### config.mk
export PLATFORM = asap7
export DESIGN_NAME = base_wsplit
export DESIGN_NICKNAME = d
export VERILOG_FILES = /design/src/rtl/base_wsplit.sv
export SDC_FILE = /design/constraint.sdc
export NUM_CORES = 1
export LEC_CHECK = 0
export BUFFER_PORTS_ARGS = -buffer_cell BUFx4_ASAP7_75t_R
export CORE_MARGIN = 1.5
export CORE_UTILIZATION = 40
export CORNER = BC
export CTS_CLUSTER_SIZE = 14
export DETAILED_ROUTE_END_ITERATION = 10
export PLACE_DENSITY = 0.64
export SETUP_SLACK_MARGIN = 40.0
export SLEW_MARGIN = 20
export SYNTH_ARGS = -nofsm -noshare
export SYNTH_HDL_FRONTEND = slang
export SYNTH_SLANG_ARGS = --single-unit
### constraint.sdc
# times in ps, capacitances in fF
create_clock -name clk -period 214 [get_ports clk]
set_input_delay 42.8 -clock clk [delete_from_list [all_inputs] [get_ports clk]]
set_output_delay 42.8 -clock clk [all_outputs]
set_load 0.5 [all_outputs]
### src/rtl/base_wsplit.sv
// base_wsplit: splits one wide word into its first i_e+1 narrow beats, lowest slice first, tagging the final beat with o_last.
// Latency: a word accepted at edge t presents beat 0 in cycle t+1; single-beat words stream at one word per cycle.
// Backpressure: o_r=0 freezes the current beat; i_r = ~hold_v | (o_r & o_last), so i_r never depends on i_v.
//
// Ports:
//   clk, reset        rising-edge clock, synchronous active-high reset
//   i_v/i_r/i_d/i_e   wide-word valid/ready, data (n*owidth), last beat index
//   o_v/o_r/o_d       narrow-beat valid/ready, data (owidth)
//   o_idx, o_last     beat index within its word, final-beat flag
module base_wsplit #(
  parameter int owidth = 8,
  parameter int n      = 4,
  parameter int LOG_N  = $clog2(n)
) (
  input  logic                  clk,
  input  logic                  reset,
  input  logic                  i_v,
  output logic                  i_r,
  input  logic [n*owidth-1:0]   i_d,
  input  logic [LOG_N-1:0]      i_e,
  output logic                  o_v,
  input  logic                  o_r,
  output logic [owidth-1:0]     o_d,
  output logic [LOG_N-1:0]      o_idx,
  output logic                  o_last
);

  localparam logic [LOG_N-1:0] LAST_IDX = LOG_N'(n - 1);

  logic                r_hold_v;
  logic [n*owidth-1:0] r_hold_d;
  logic [LOG_N-1:0]    r_hold_e;
  logic [LOG_N-1:0]    r_cnt;

  logic                w_last;
  logic                w_in_fire;
  logic                w_out_fire;
  logic [LOG_N-1:0]    w_e_clamp;
  logic [owidth-1:0]   w_od;

  assign w_last     = r_hold_v & (r_cnt == r_hold_e);
  assign i_r        = ~r_hold_v | (o_r & w_last);
  assign w_in_fire  = i_v & i_r;
  assign w_out_fire = r_hold_v & o_r;

  // Indices beyond the last slice only exist when n is not a power of two;
  // clamping keeps the beat counter inside the word.
  assign w_e_clamp  = (i_e >= LAST_IDX) ? LAST_IDX : i_e;

  // Slice select; cnt never exceeds hold_e, so every reachable index is covered.
  always_comb begin
    w_od = '0;
    for (int k = 0; k < n; k++) begin
      if (r_cnt == LOG_N'(k)) begin
        w_od = r_hold_d[k*owidth +: owidth];
      end
    end
  end

  // Control state: a new load takes priority, which is what lets the next
  // word enter in the same cycle the last beat of the current one leaves.
  always_ff @(posedge clk) begin
    if (reset) begin
      r_hold_v <= 1'b0;
      r_cnt    <= '0;
    end else if (w_in_fire) begin
      r_hold_v <= 1'b1;
      r_cnt    <= '0;
    end else if (w_out_fire) begin
      if (w_last) begin
        r_hold_v <= 1'b0;
        r_cnt    <= '0;
      end else begin
        r_cnt    <= r_cnt + LOG_N'(1);
      end
    end
  end

  // Word payload needs no reset: it is only observed while hold_v is set.
  always_ff @(posedge clk) begin
    if (w_in_fire) begin
      r_hold_d <= i_d;
      r_hold_e <= w_e_clamp;
    end
  end

  assign o_v    = r_hold_v;
  assign o_d    = w_od;
  assign o_idx  = r_cnt;
  assign o_last = w_last;

endmodule
==> flow_summary.toml, run 1 <==
[power_and_ir_drop]
clkPwrFrac_pct = 22.8
max-vdd-ir-drop_mv = 4.93
netSwitchingFraction_pct = 27.4
powerDensity_mw_per_mm2 = 22000
switchingPower_w = 0.000224
pwr-share-seq_pct = 45.2
p_int_w = 0.000594
comb_power_share_pct = 32.0
p_leak_nw = 24.6

[setup_path]
crit_buf_inv = 2
path_cells = "BUFx6f -> NAND2x1 -> OA211x2 -> AO21x1 -> BUFx4"
crit_path_start_kind = "flop"
crit_path_max_fanout = 9
slowest_delay_ps = 52
arrival_ps = 177
crit_type = "reg -> out"
cpLargestDelayFamily = "flip-flops"
slowest_stage = "DFFHQNx2"
crit_required_ps = 171
crit_path_end_kind = "output port"

[logic_synthesis]
syn_area_per_cell_um2 = 0.131
synth_xor_area_share_pct = 1.38
post-synth-top-area-cell = "DFFHQNx1"
synthTopCellsByArea = "DFFHQNx1, AO21x1, NOR2x1"
ys_ff_latch = 37
syn_inst = 194
synthSimpleGateAreaFrac_pct = 21.7
synth_area_um2 = 25.4
synth-compound-area-share_pct = 25.9
synth_adder_area_share_pct = 0
ys_warn_count = 1
ys_types = 25
syn_nets = 232
yosysSeqAreaShare_pct = 42.5
synth_top_area_share_pct = 42.5
synth_comb_area_leader = "compound AO/OA/AOI/OAI gates"

[clocking]
clockRootBuffer = "BUFx2"
clk_pin_slew_ps = 24
htreeDepth = 2
cts_made_buffers = 5
cts_tree = "built"
cts.sinks = 37
clock_latency_ps = 38
cts_buffer_depth = 2

[placement]
portBuffers = 50
detailedPlace.worstSlack_ps = 23.5
routabilityCongestion = 0.504
place_area_um2 = 31.5
dpl.cell_count = 296
place_hpwl_um = 360

[outcome]
violations = "setup timing"
status = "finished with violations"

[min_path]
hold_path.class = "in -> reg"

[die]
num_io_pins = 51
die_h_um = 11.0
start_util_pct = 40.8
dieWidth_um = 11.0
core.rowCount = 29
die_area_um2 = 120
core_area_um2 = 62.2

[timing]
rsz0062_at_grt = "yes"
hold_violations = 0
fin_ws_ps = -5.69
max_freq_mhz = 4550
skew_ps = 2.86
hold_ws_ps = 13.4
finalSetupViolations = 9
max_slew_margin_pct = 85.9
post-route-min-period_ps = 220
worstMarginPinSlew_ps = 45.3
finalCritPeriodShare_pct = 103
maxSlewViolCount = 0

[route]
viasPerCell = 5.61
wire_per_inst_um = 1.59
drtIter0Drc = 39
dr.pass1.iters = 4
wirelength_um = 525
vias = 1850
drc_errors = 0
ant_nets = 0

[job]
drv_cap = 0

[layout]
layout-drive-gt1-share_pct = 53.3
stdcell_area_um2 = 37.1
final_core_util_pct = 59.7
synthToLayoutAreaGrowth_pct = 46.3
fin_cells = 330
antenna_cells = 0
finalNetCount = 309

[grt]
grt_usage_pct = 5.33
gr-total-overflow = 0
grt_first_pass_wirelength_um = 833
grt_pass1_vias = 1816
grt_max_degree = 21
[final timing paths]
path,depth (start not counted),slack (ps),from,endpoint
setup / recovery,5,-6,o_idx[1],o_d[5]
hold / removal,2,13,reset,o_v
hold reg to reg,2,48,r_hold_d[7],r_hold_d[7]
setup reg to reg,8,14,o_idx[1],r_hold_d[7]
[power groups by stage]
| stage | combinational [W] | sequential (W) | clock (W) |
|---|---|---|---|
| after global routing | 0.000274 | 0.000372 | 0.000196 |
| after global placement | 0.000199 | 0.000371 | 0 |
| after detailed placement | 0.000200 | 0.000371 | 0 |
| final | 0.000262 | 0.000369 | 0.000186 |
| after floorplan | 0.000147 | 0.000367 | 0 |
| after CTS | 0.000246 | 0.000363 | 0.000189 |
[cells in the mapped netlist]
cell type	n
INVx2	1
NAND3x1	1
XNOR2x1	2
AOI21x1	2
AO32x1	1
AOI22x1	1
NOR2x1	30
AND2x2	1
DFFHQNx1	37
BUFx4f	1
NAND2x1	10
AND3x1	2
OR3x1	1
BUFx6f	3
INVx1	17
OAI21x1	5
AND2x4	6
AO21x2	5
OR2x2	7
BUFx3	3
BUFx12f	1
OA21x2	2
AO21x1	40
BUFx2	4
OA211x2	11
[routing by layer]
metal	routed length (um)	vias up	track usage (%)
M7	0	-	0
M6	0	0	0
M5	30	0	2.39
M4	44	34	2.45
M3	247	103	9.69
M2	203	926	11.5
M1	-	787	-
[layout by cell type (no fill, tap or decap)]
cell type / instances
AOI22x1: 1
BUFx2: 6
BUFx6f: 14
BUFx3: 14
OR3x1: 1
DFFHQNx1: 35
AO21x2: 5
BUFx4: 40
OAI21x1: 5
AO21x1: 40
AO32x2: 1
BUFx12: 2
NAND3x1: 1
NOR2x1: 12
DFFHQNx2: 2
NAND2x1: 10
INVx3: 2
BUFx12f: 3
OA211x2: 11
INVx1: 16
AND2x4: 6
XNOR2x1: 2
OA21x2: 2
NOR2x2: 18
OR2x2: 7
AND2x2: 1
BUFx4f: 10
AND3x1: 2
INVx4: 1
AOI21x1: 2
[registers in the layout, summed over array words and instances, names as in the netlist]
register and cells:
r_hold_d 32, o_v 1, o_idx 2, r_hold_e 2
[metrics by stage]
step	setup TNS (ps)	total power, W
after global placement	0	0.000570
after floorplan	0	0.000514
after CTS	-35.7	0.000799
after global routing	-88.1	0.000842
final	-35.4	0.000817
after detailed placement	0	0.000571
[cell families (layout without fill, tap and decap cells)]
kind of cell / count (synthesis) / after routing
compound gates: 67 / 67
simple gates: 58 / 58
flops: 37 / 37
buf+inv: 30 / 108
xor+xnor: 2 / 2
[cell type report]
type / instances / area (um^2)
flip-flops and latches: 37 / 10.8
well taps: 58 / 1.69
multi-input cells: 127 / 13.5
clock buffers: 8 / 0.904
repair inverters: 1 / 0.0729
inverters: 18 / 0.860
repair buffers: 81 / 9.30
fillers: 336 / 25.0
[what timing repair did]
item | in CTS | in global routing
pin swaps | 21 | 9
setup buffers | 12 | 5
cloned | 7 | 2
endpoints found under the setup margin | 44 | 46
gates resized for setup | 45 | 21
hold buffers | 0 | 0
No activity file was read; power rests on OpenSTA's default activity.
==> run 2, diff against run 1 <==
- GPL_TIMING_DRIVEN: default -> 0
==> run 2 against run 1 <==
Against the previous run:
- the run still ends with setup timing unresolved
- fmax fell by 2.0%
- sequential share of layout area fell by 1.5 points
- die area did not move
- worst hold slack got worse by 1.7 ps
- final cell count rose by 1.2%
- sequential cell count did not move
- sequential power rose by 1%
- largest cell class unchanged
- highest routed layer unchanged
==> flow_summary.toml, run 2 (synthesis gave the netlist of run 1 again) <==
[power_and_ir_drop]
max-vdd-ir-drop_mv = 5.98
totalPowerFinal_w = 0.000884
powerDensity_mw_per_mm2 = 22600
p_leak_nw = 27.6

[layout]
largest_register_ffs = 32
antenna_cells = 0
final_core_util_pct = 63.0
fill_cells = 333
synthToLayoutAreaGrowth_pct = 54.2
final_cell_mix = "AO21x1, BUFx4, DFFHQNx1"
layout_commonest_cell = "AO21x1"
max_flop_register = "r_hold_d"
layout-drive-gt1-share_pct = 56.2
finalNetCount = 313

[die]
die_area_um2 = 120
core.rowCount = 29
die_h_um = 11.0
num_io_pins = 51
core_area_um2 = 62.2
start_util_pct = 40.8
dieWidth_um = 11.0

[grt]
gr-total-overflow = 0
busiest_layer = "M2"
gr-usage-m4_pct = 2.91
grt_first_pass_wirelength_um = 865
grt_pass1_vias = 1862
m2_usage_pct = 12.0
grt_usage_pct = 5.71
grt_max_degree = 14
use_m3_pct = 10.5

[min_path]
hold_path.class = "in -> reg"
hold-path-endpoint = "o_idx[0]"
min_path_cells = 2
hp-start = "reset"

[route]
wire_per_inst_um = 1.77
drtIter0Drc = 29
ant_nets = 0
vias = 1929
drc_errors = 0
dr.pass1.iters = 4
viasPerCell = 5.78
wirelength_um = 592

[timing]
skew_ps = 4.71
hold_ws_ps = 11.7
finalSetupTns_ps = -71.9
max_freq_mhz = 4460
finalCritPeriodShare_pct = 105
hold_violations = 0
rsz0062_at_grt = "yes"
worstMarginPinSlew_ps = 46.8
fin_ws_ps = -10.1
finalSetupViolations = 8
post-route-min-period_ps = 224
max_slew_margin_pct = 85.4
maxSlewViolCount = 0

[placement]
routabilityCongestion = 0.521
portBuffers = 50
place_hpwl_um = 403

[setup_path]
r2r_slack_ps = 20
path_cells = "BUFx6f -> BUFx6f -> NAND2x1 -> OA211x2 -> AO21x1 -> BUFx4f"
timing.rr.end = "r_hold_e[1]"
crit_type = "reg -> out"
crit_path_start_kind = "flop"
slowest_delay_ps = 46
ff2ff_path_depth = 8
crit_top_cell = "BUFx6f"
slowest_stage = "DFFHQNx1"
crit_path_max_fanout = 6
arrival_ps = 181
crit_path_end_kind = "output port"
rr_startpoint = "o_idx[1]"
crit_required_ps = 171

[job]
drv_cap = 0

[clocking]
clk_pin_slew_ps = 27
clockRootBuffer = "BUFx2"
cts_tree = "built"
ctsHoldBuffers = 0
cts_made_buffers = 5
cts.sinks = 37
clock_latency_ps = 41
htreeDepth = 2
cts_buffer_depth = 2

[outcome]
status = "finished with violations"
violations = "setup timing"
## run 2: cell count changes in the layout (fill, tap and decap cells not counted), sizes merged
| cell | change |
|---|---|
| BUF | +4 |
## run 2: power by group
group	switching [W]	internal, W	leakage (nW)
Clock	0.0000995	0.000130	1.00
Sequential	0.0000464	0.000326	5.78
Combinational	0.000102	0.000180	20.8
## run 2: what timing repair did
action | CTS | global route
pin swaps | 17 | 26
setup endpoints to repair | 13 | 47
setup buffers | 10 | 7
cloned | 0 | 7
resized for setup | 37 | 49
## run 2: layout make-up
cell class / count / area [um^2] / area share, %
multi-input cells: 127 / 13.9 / 35.5
clock inverters: 1 / 0.117 / 0.298
inverters: 18 / 0.904 / 2.31
repair buffers: 74 / 8.40 / 21.5
flip-flops and latches: 37 / 10.8 / 27.6
clock buffers: 7 / 1.04 / 2.65
plain buffers: 12 / 2.30 / 5.89
well taps: 58 / 1.69 / 4.32
## run 2: worst max-delay path by stage
stage               startpoint     end  slack [ps]  cells after the start
floorplan             o_idx[1]  o_d[2]          40                      4
global placement      o_idx[1]  o_d[6]          10                      5
detailed placement    o_idx[1]  o_d[6]          11                      5
CTS                   o_idx[1]  o_d[7]         -11                      6
global route          o_idx[1]  o_d[3]         -16                      6
finish                o_idx[1]  o_d[7]         -10                      6
## run 2: metrics by stage
step / instances / setup WS (ps) / instance area, um^2
detailed placement: 302 / 10.9 / 32.2
global placement: 302 / 9.74 / 32.2
global route: 334 / -15.8 / 39.1
floorplan: 194 / 40.1 / 25.4
finish: 334 / -10.1 / 39.1
CTS: 320 / -11.2 / 35.5
## run 2: metal layers
layer	share of wire [%]	wire length [um]	up-vias
M7	0	0	-
M6	0	0	0
M5	6.1	36	0
M4	8.8	52	32
M3	45	268	105
M2	40	234	997
M1	-	-	795
## run 2: critical path, delay by kind of cell (launching register included)
kind,cells,cell delay (ps)
AO/OA/AOI/OAI,2,43
buffers and inverters,3,46
flip-flops,1,46
AND/OR/NAND/NOR,1,5
==> run 3, diff against run 2 <==
- BUFFER_PORTS_ARGS: -buffer_cell BUFx4_ASAP7_75t_R -> -buffer_cell BUFx2_ASAP7_75t_R
- CORE_UTILIZATION: 40 -> 53
- PLACE_DENSITY: 0.64 -> 0.8
==> run 3 against run 2 <==
Against the previous run:
- the run still ends with setup timing unresolved
- via count shrank 4.2%
- clock power hardly changed
- sequential power down 3%
- global-route usage increased by 1.1 points
- fmax hardly changed
- worst hold slack got worse by 2.7 ps
- non-clock buffer count is 13 lower
- setup slack worse by 0.16 ps
- final area down 15%
- combinational power fell by 27%
- wire length decreased by 9.0%
- critical endpoint is now o_d[6]
==> flow_summary.toml, run 3 (synthesis gave the netlist of run 1 again) <==
[outcome]
status = "finished with violations"
violations = "setup timing"

[timing]
max_slew_margin_pct = 85.9
rsz0062_at_grt = "yes"
worstMarginPinSlew_ps = 45.3
hold_ws_ps = 9.00
hold_violations = 0
post-route-min-period_ps = 224
skew_ps = 2.89
fin_ws_ps = -10.3
finalCritPeriodShare_pct = 105
maxSlewViolCount = 0
finalSetupViolations = 9
max_freq_mhz = 4460

[power_and_ir_drop]
max-vdd-ir-drop_mv = 4.81
powerDensity_mw_per_mm2 = 23900
p_leak_nw = 21.9

[clocking]
cts_buffer_depth = 2
cts_tree = "built"
cts.sinks = 37
clk_pin_slew_ps = 28
clock_latency_ps = 39
htreeDepth = 2
clockRootBuffer = "BUFx2"
cts_made_buffers = 5

[placement]
portBuffers = 50
place_area_um2 = 30.5
place_hpwl_um = 397
routabilityCongestion = 0.512

[setup_path]
crit_required_ps = 171
crit_path_max_fanout = 5
crit_type = "reg -> out"
r2r_slack_ps = 30
path_cells = "BUFx6f -> BUFx3 -> NAND2x1 -> OA211x2 -> AO21x1 -> BUFx2"
arrival_ps = 181
ff2ff_path_depth = 7
crit_path_end_kind = "output port"
slowest_delay_ps = 49
slowest_stage = "DFFHQNx2"
crit_path_start_kind = "flop"

[route]
viasPerCell = 5.90
routed-wl-m4_um = 52
maxUsedRoutingLayer = "M5"
drc_errors = 0
wire_per_inst_um = 1.72
m3_length_um = 255
wirelength_um = 539
drtIter0Drc = 39
wl_m2_um = 204
ant_nets = 0
vias = 1848
dr.pass1.iters = 2

[grt]
grt_first_pass_wirelength_um = 852
grt_usage_pct = 6.84
grt_pass1_vias = 1862
gr-total-overflow = 0
grt_max_degree = 14

[layout]
finalNetCount = 300
fill_cells = 254
layout-drive-gt1-share_pct = 44.5
final_core_util_pct = 72.1
stdcell_area_um2 = 33.4
synthToLayoutAreaGrowth_pct = 31.5
final_cell_mix = "BUFx2, AO21x1, DFFHQNx1"
antenna_cells = 0
largest_register_ffs = 32
layout_commonest_cell = "BUFx2"
max_flop_register = "r_hold_d"

[die]
core.rowCount = 25
num_io_pins = 51
core_area_um2 = 46.3
die_area_um2 = 98.4
die_h_um = 9.92
start_util_pct = 54.8
dieWidth_um = 9.92

[min_path]
min_path_cells = 2
hold_path.class = "in -> reg"

[job]
drv_cap = 0
run 3: changes by cell type in the layout (fill, tap and decap cells not counted), moves of 3 or more:
cell,before,now
BUFx2,5,56
BUFx4,38,0
NOR2x1,5,30
NOR2x2,25,0
BUFx4f,12,1
BUFx6f,15,8
BUFx12f,8,3
BUFx3,13,10
run 3: through the flow:
stage / total power, W / setup TNS, ps / std cells / setup slack, ps
final: 0.000796 / -81.2 / 313 / -10.3
after global placement: 0.000560 / 0 / 294 / 16.6
after floorplan: 0.000514 / 0 / 194 / 40.1
after global routing: 0.000816 / -132 / 313 / -15.6
after CTS: 0.000794 / -71.3 / 310 / -8.68
after detailed placement: 0.000562 / 0 / 294 / 16.4
run 3: metal layers:
layer,GRT usage (%),vias to the layer above
M4,3.16,32
M7,0,-
M1,-,769
M3,13.6,113
M6,0,0
M5,2.55,0
M2,14.0,934
run 3: layout make-up:
type | instances | area (um^2) | share of cell area [%]
inverters | 18 | 0.860 | 2.58
flip-flops and latches | 37 | 10.8 | 32.4
clock inverters | 1 | 0.117 | 0.349
clock buffers | 7 | 1.04 | 3.10
multi-input cells | 127 | 12.4 | 37.2
well taps | 50 | 1.46 | 4.37
plain buffers | 12 | 1.94 | 5.81
repair buffers | 61 | 4.72 | 14.2
run 3: what timing repair did:
action                     4_1_cts  5_1_grt
cloned                           1        0
pin swaps                        1        0
gates resized for setup         14        7
setup endpoints to repair       12       46
setup buffers                    7        3
hold buffers                     0        0
run 3: path summary, 6_finish.rpt:
kind / start / to
worst max-delay path: o_idx[1] / o_d[6]
worst min-delay path: reset / o_idx[0]
worst max register to register: o_idx[1] / r_hold_d[6]
worst min register to register: r_hold_d[7] / r_hold_d[7]
run 3: power breakdown:
part           internal (W)  total (W)  switching [W]  leakage [nW]
Clock              0.000130   0.000230      0.0000994          1.00
Combinational      0.000122   0.000206      0.0000837          15.1
Sequential         0.000326   0.000361      0.0000344          5.83
Total              0.000578   0.000796       0.000218          21.9
run 3: critical path, delay by kind of cell, from the launching register on:
| kind | cells | cell delay [ps] |
|---|---|---|
| AO/OA/AOI/OAI | 2 | 42 |
| flip-flops | 1 | 49 |
| buffers and inverters | 3 | 43 |
| AND/OR/NAND/NOR | 1 | 6 |
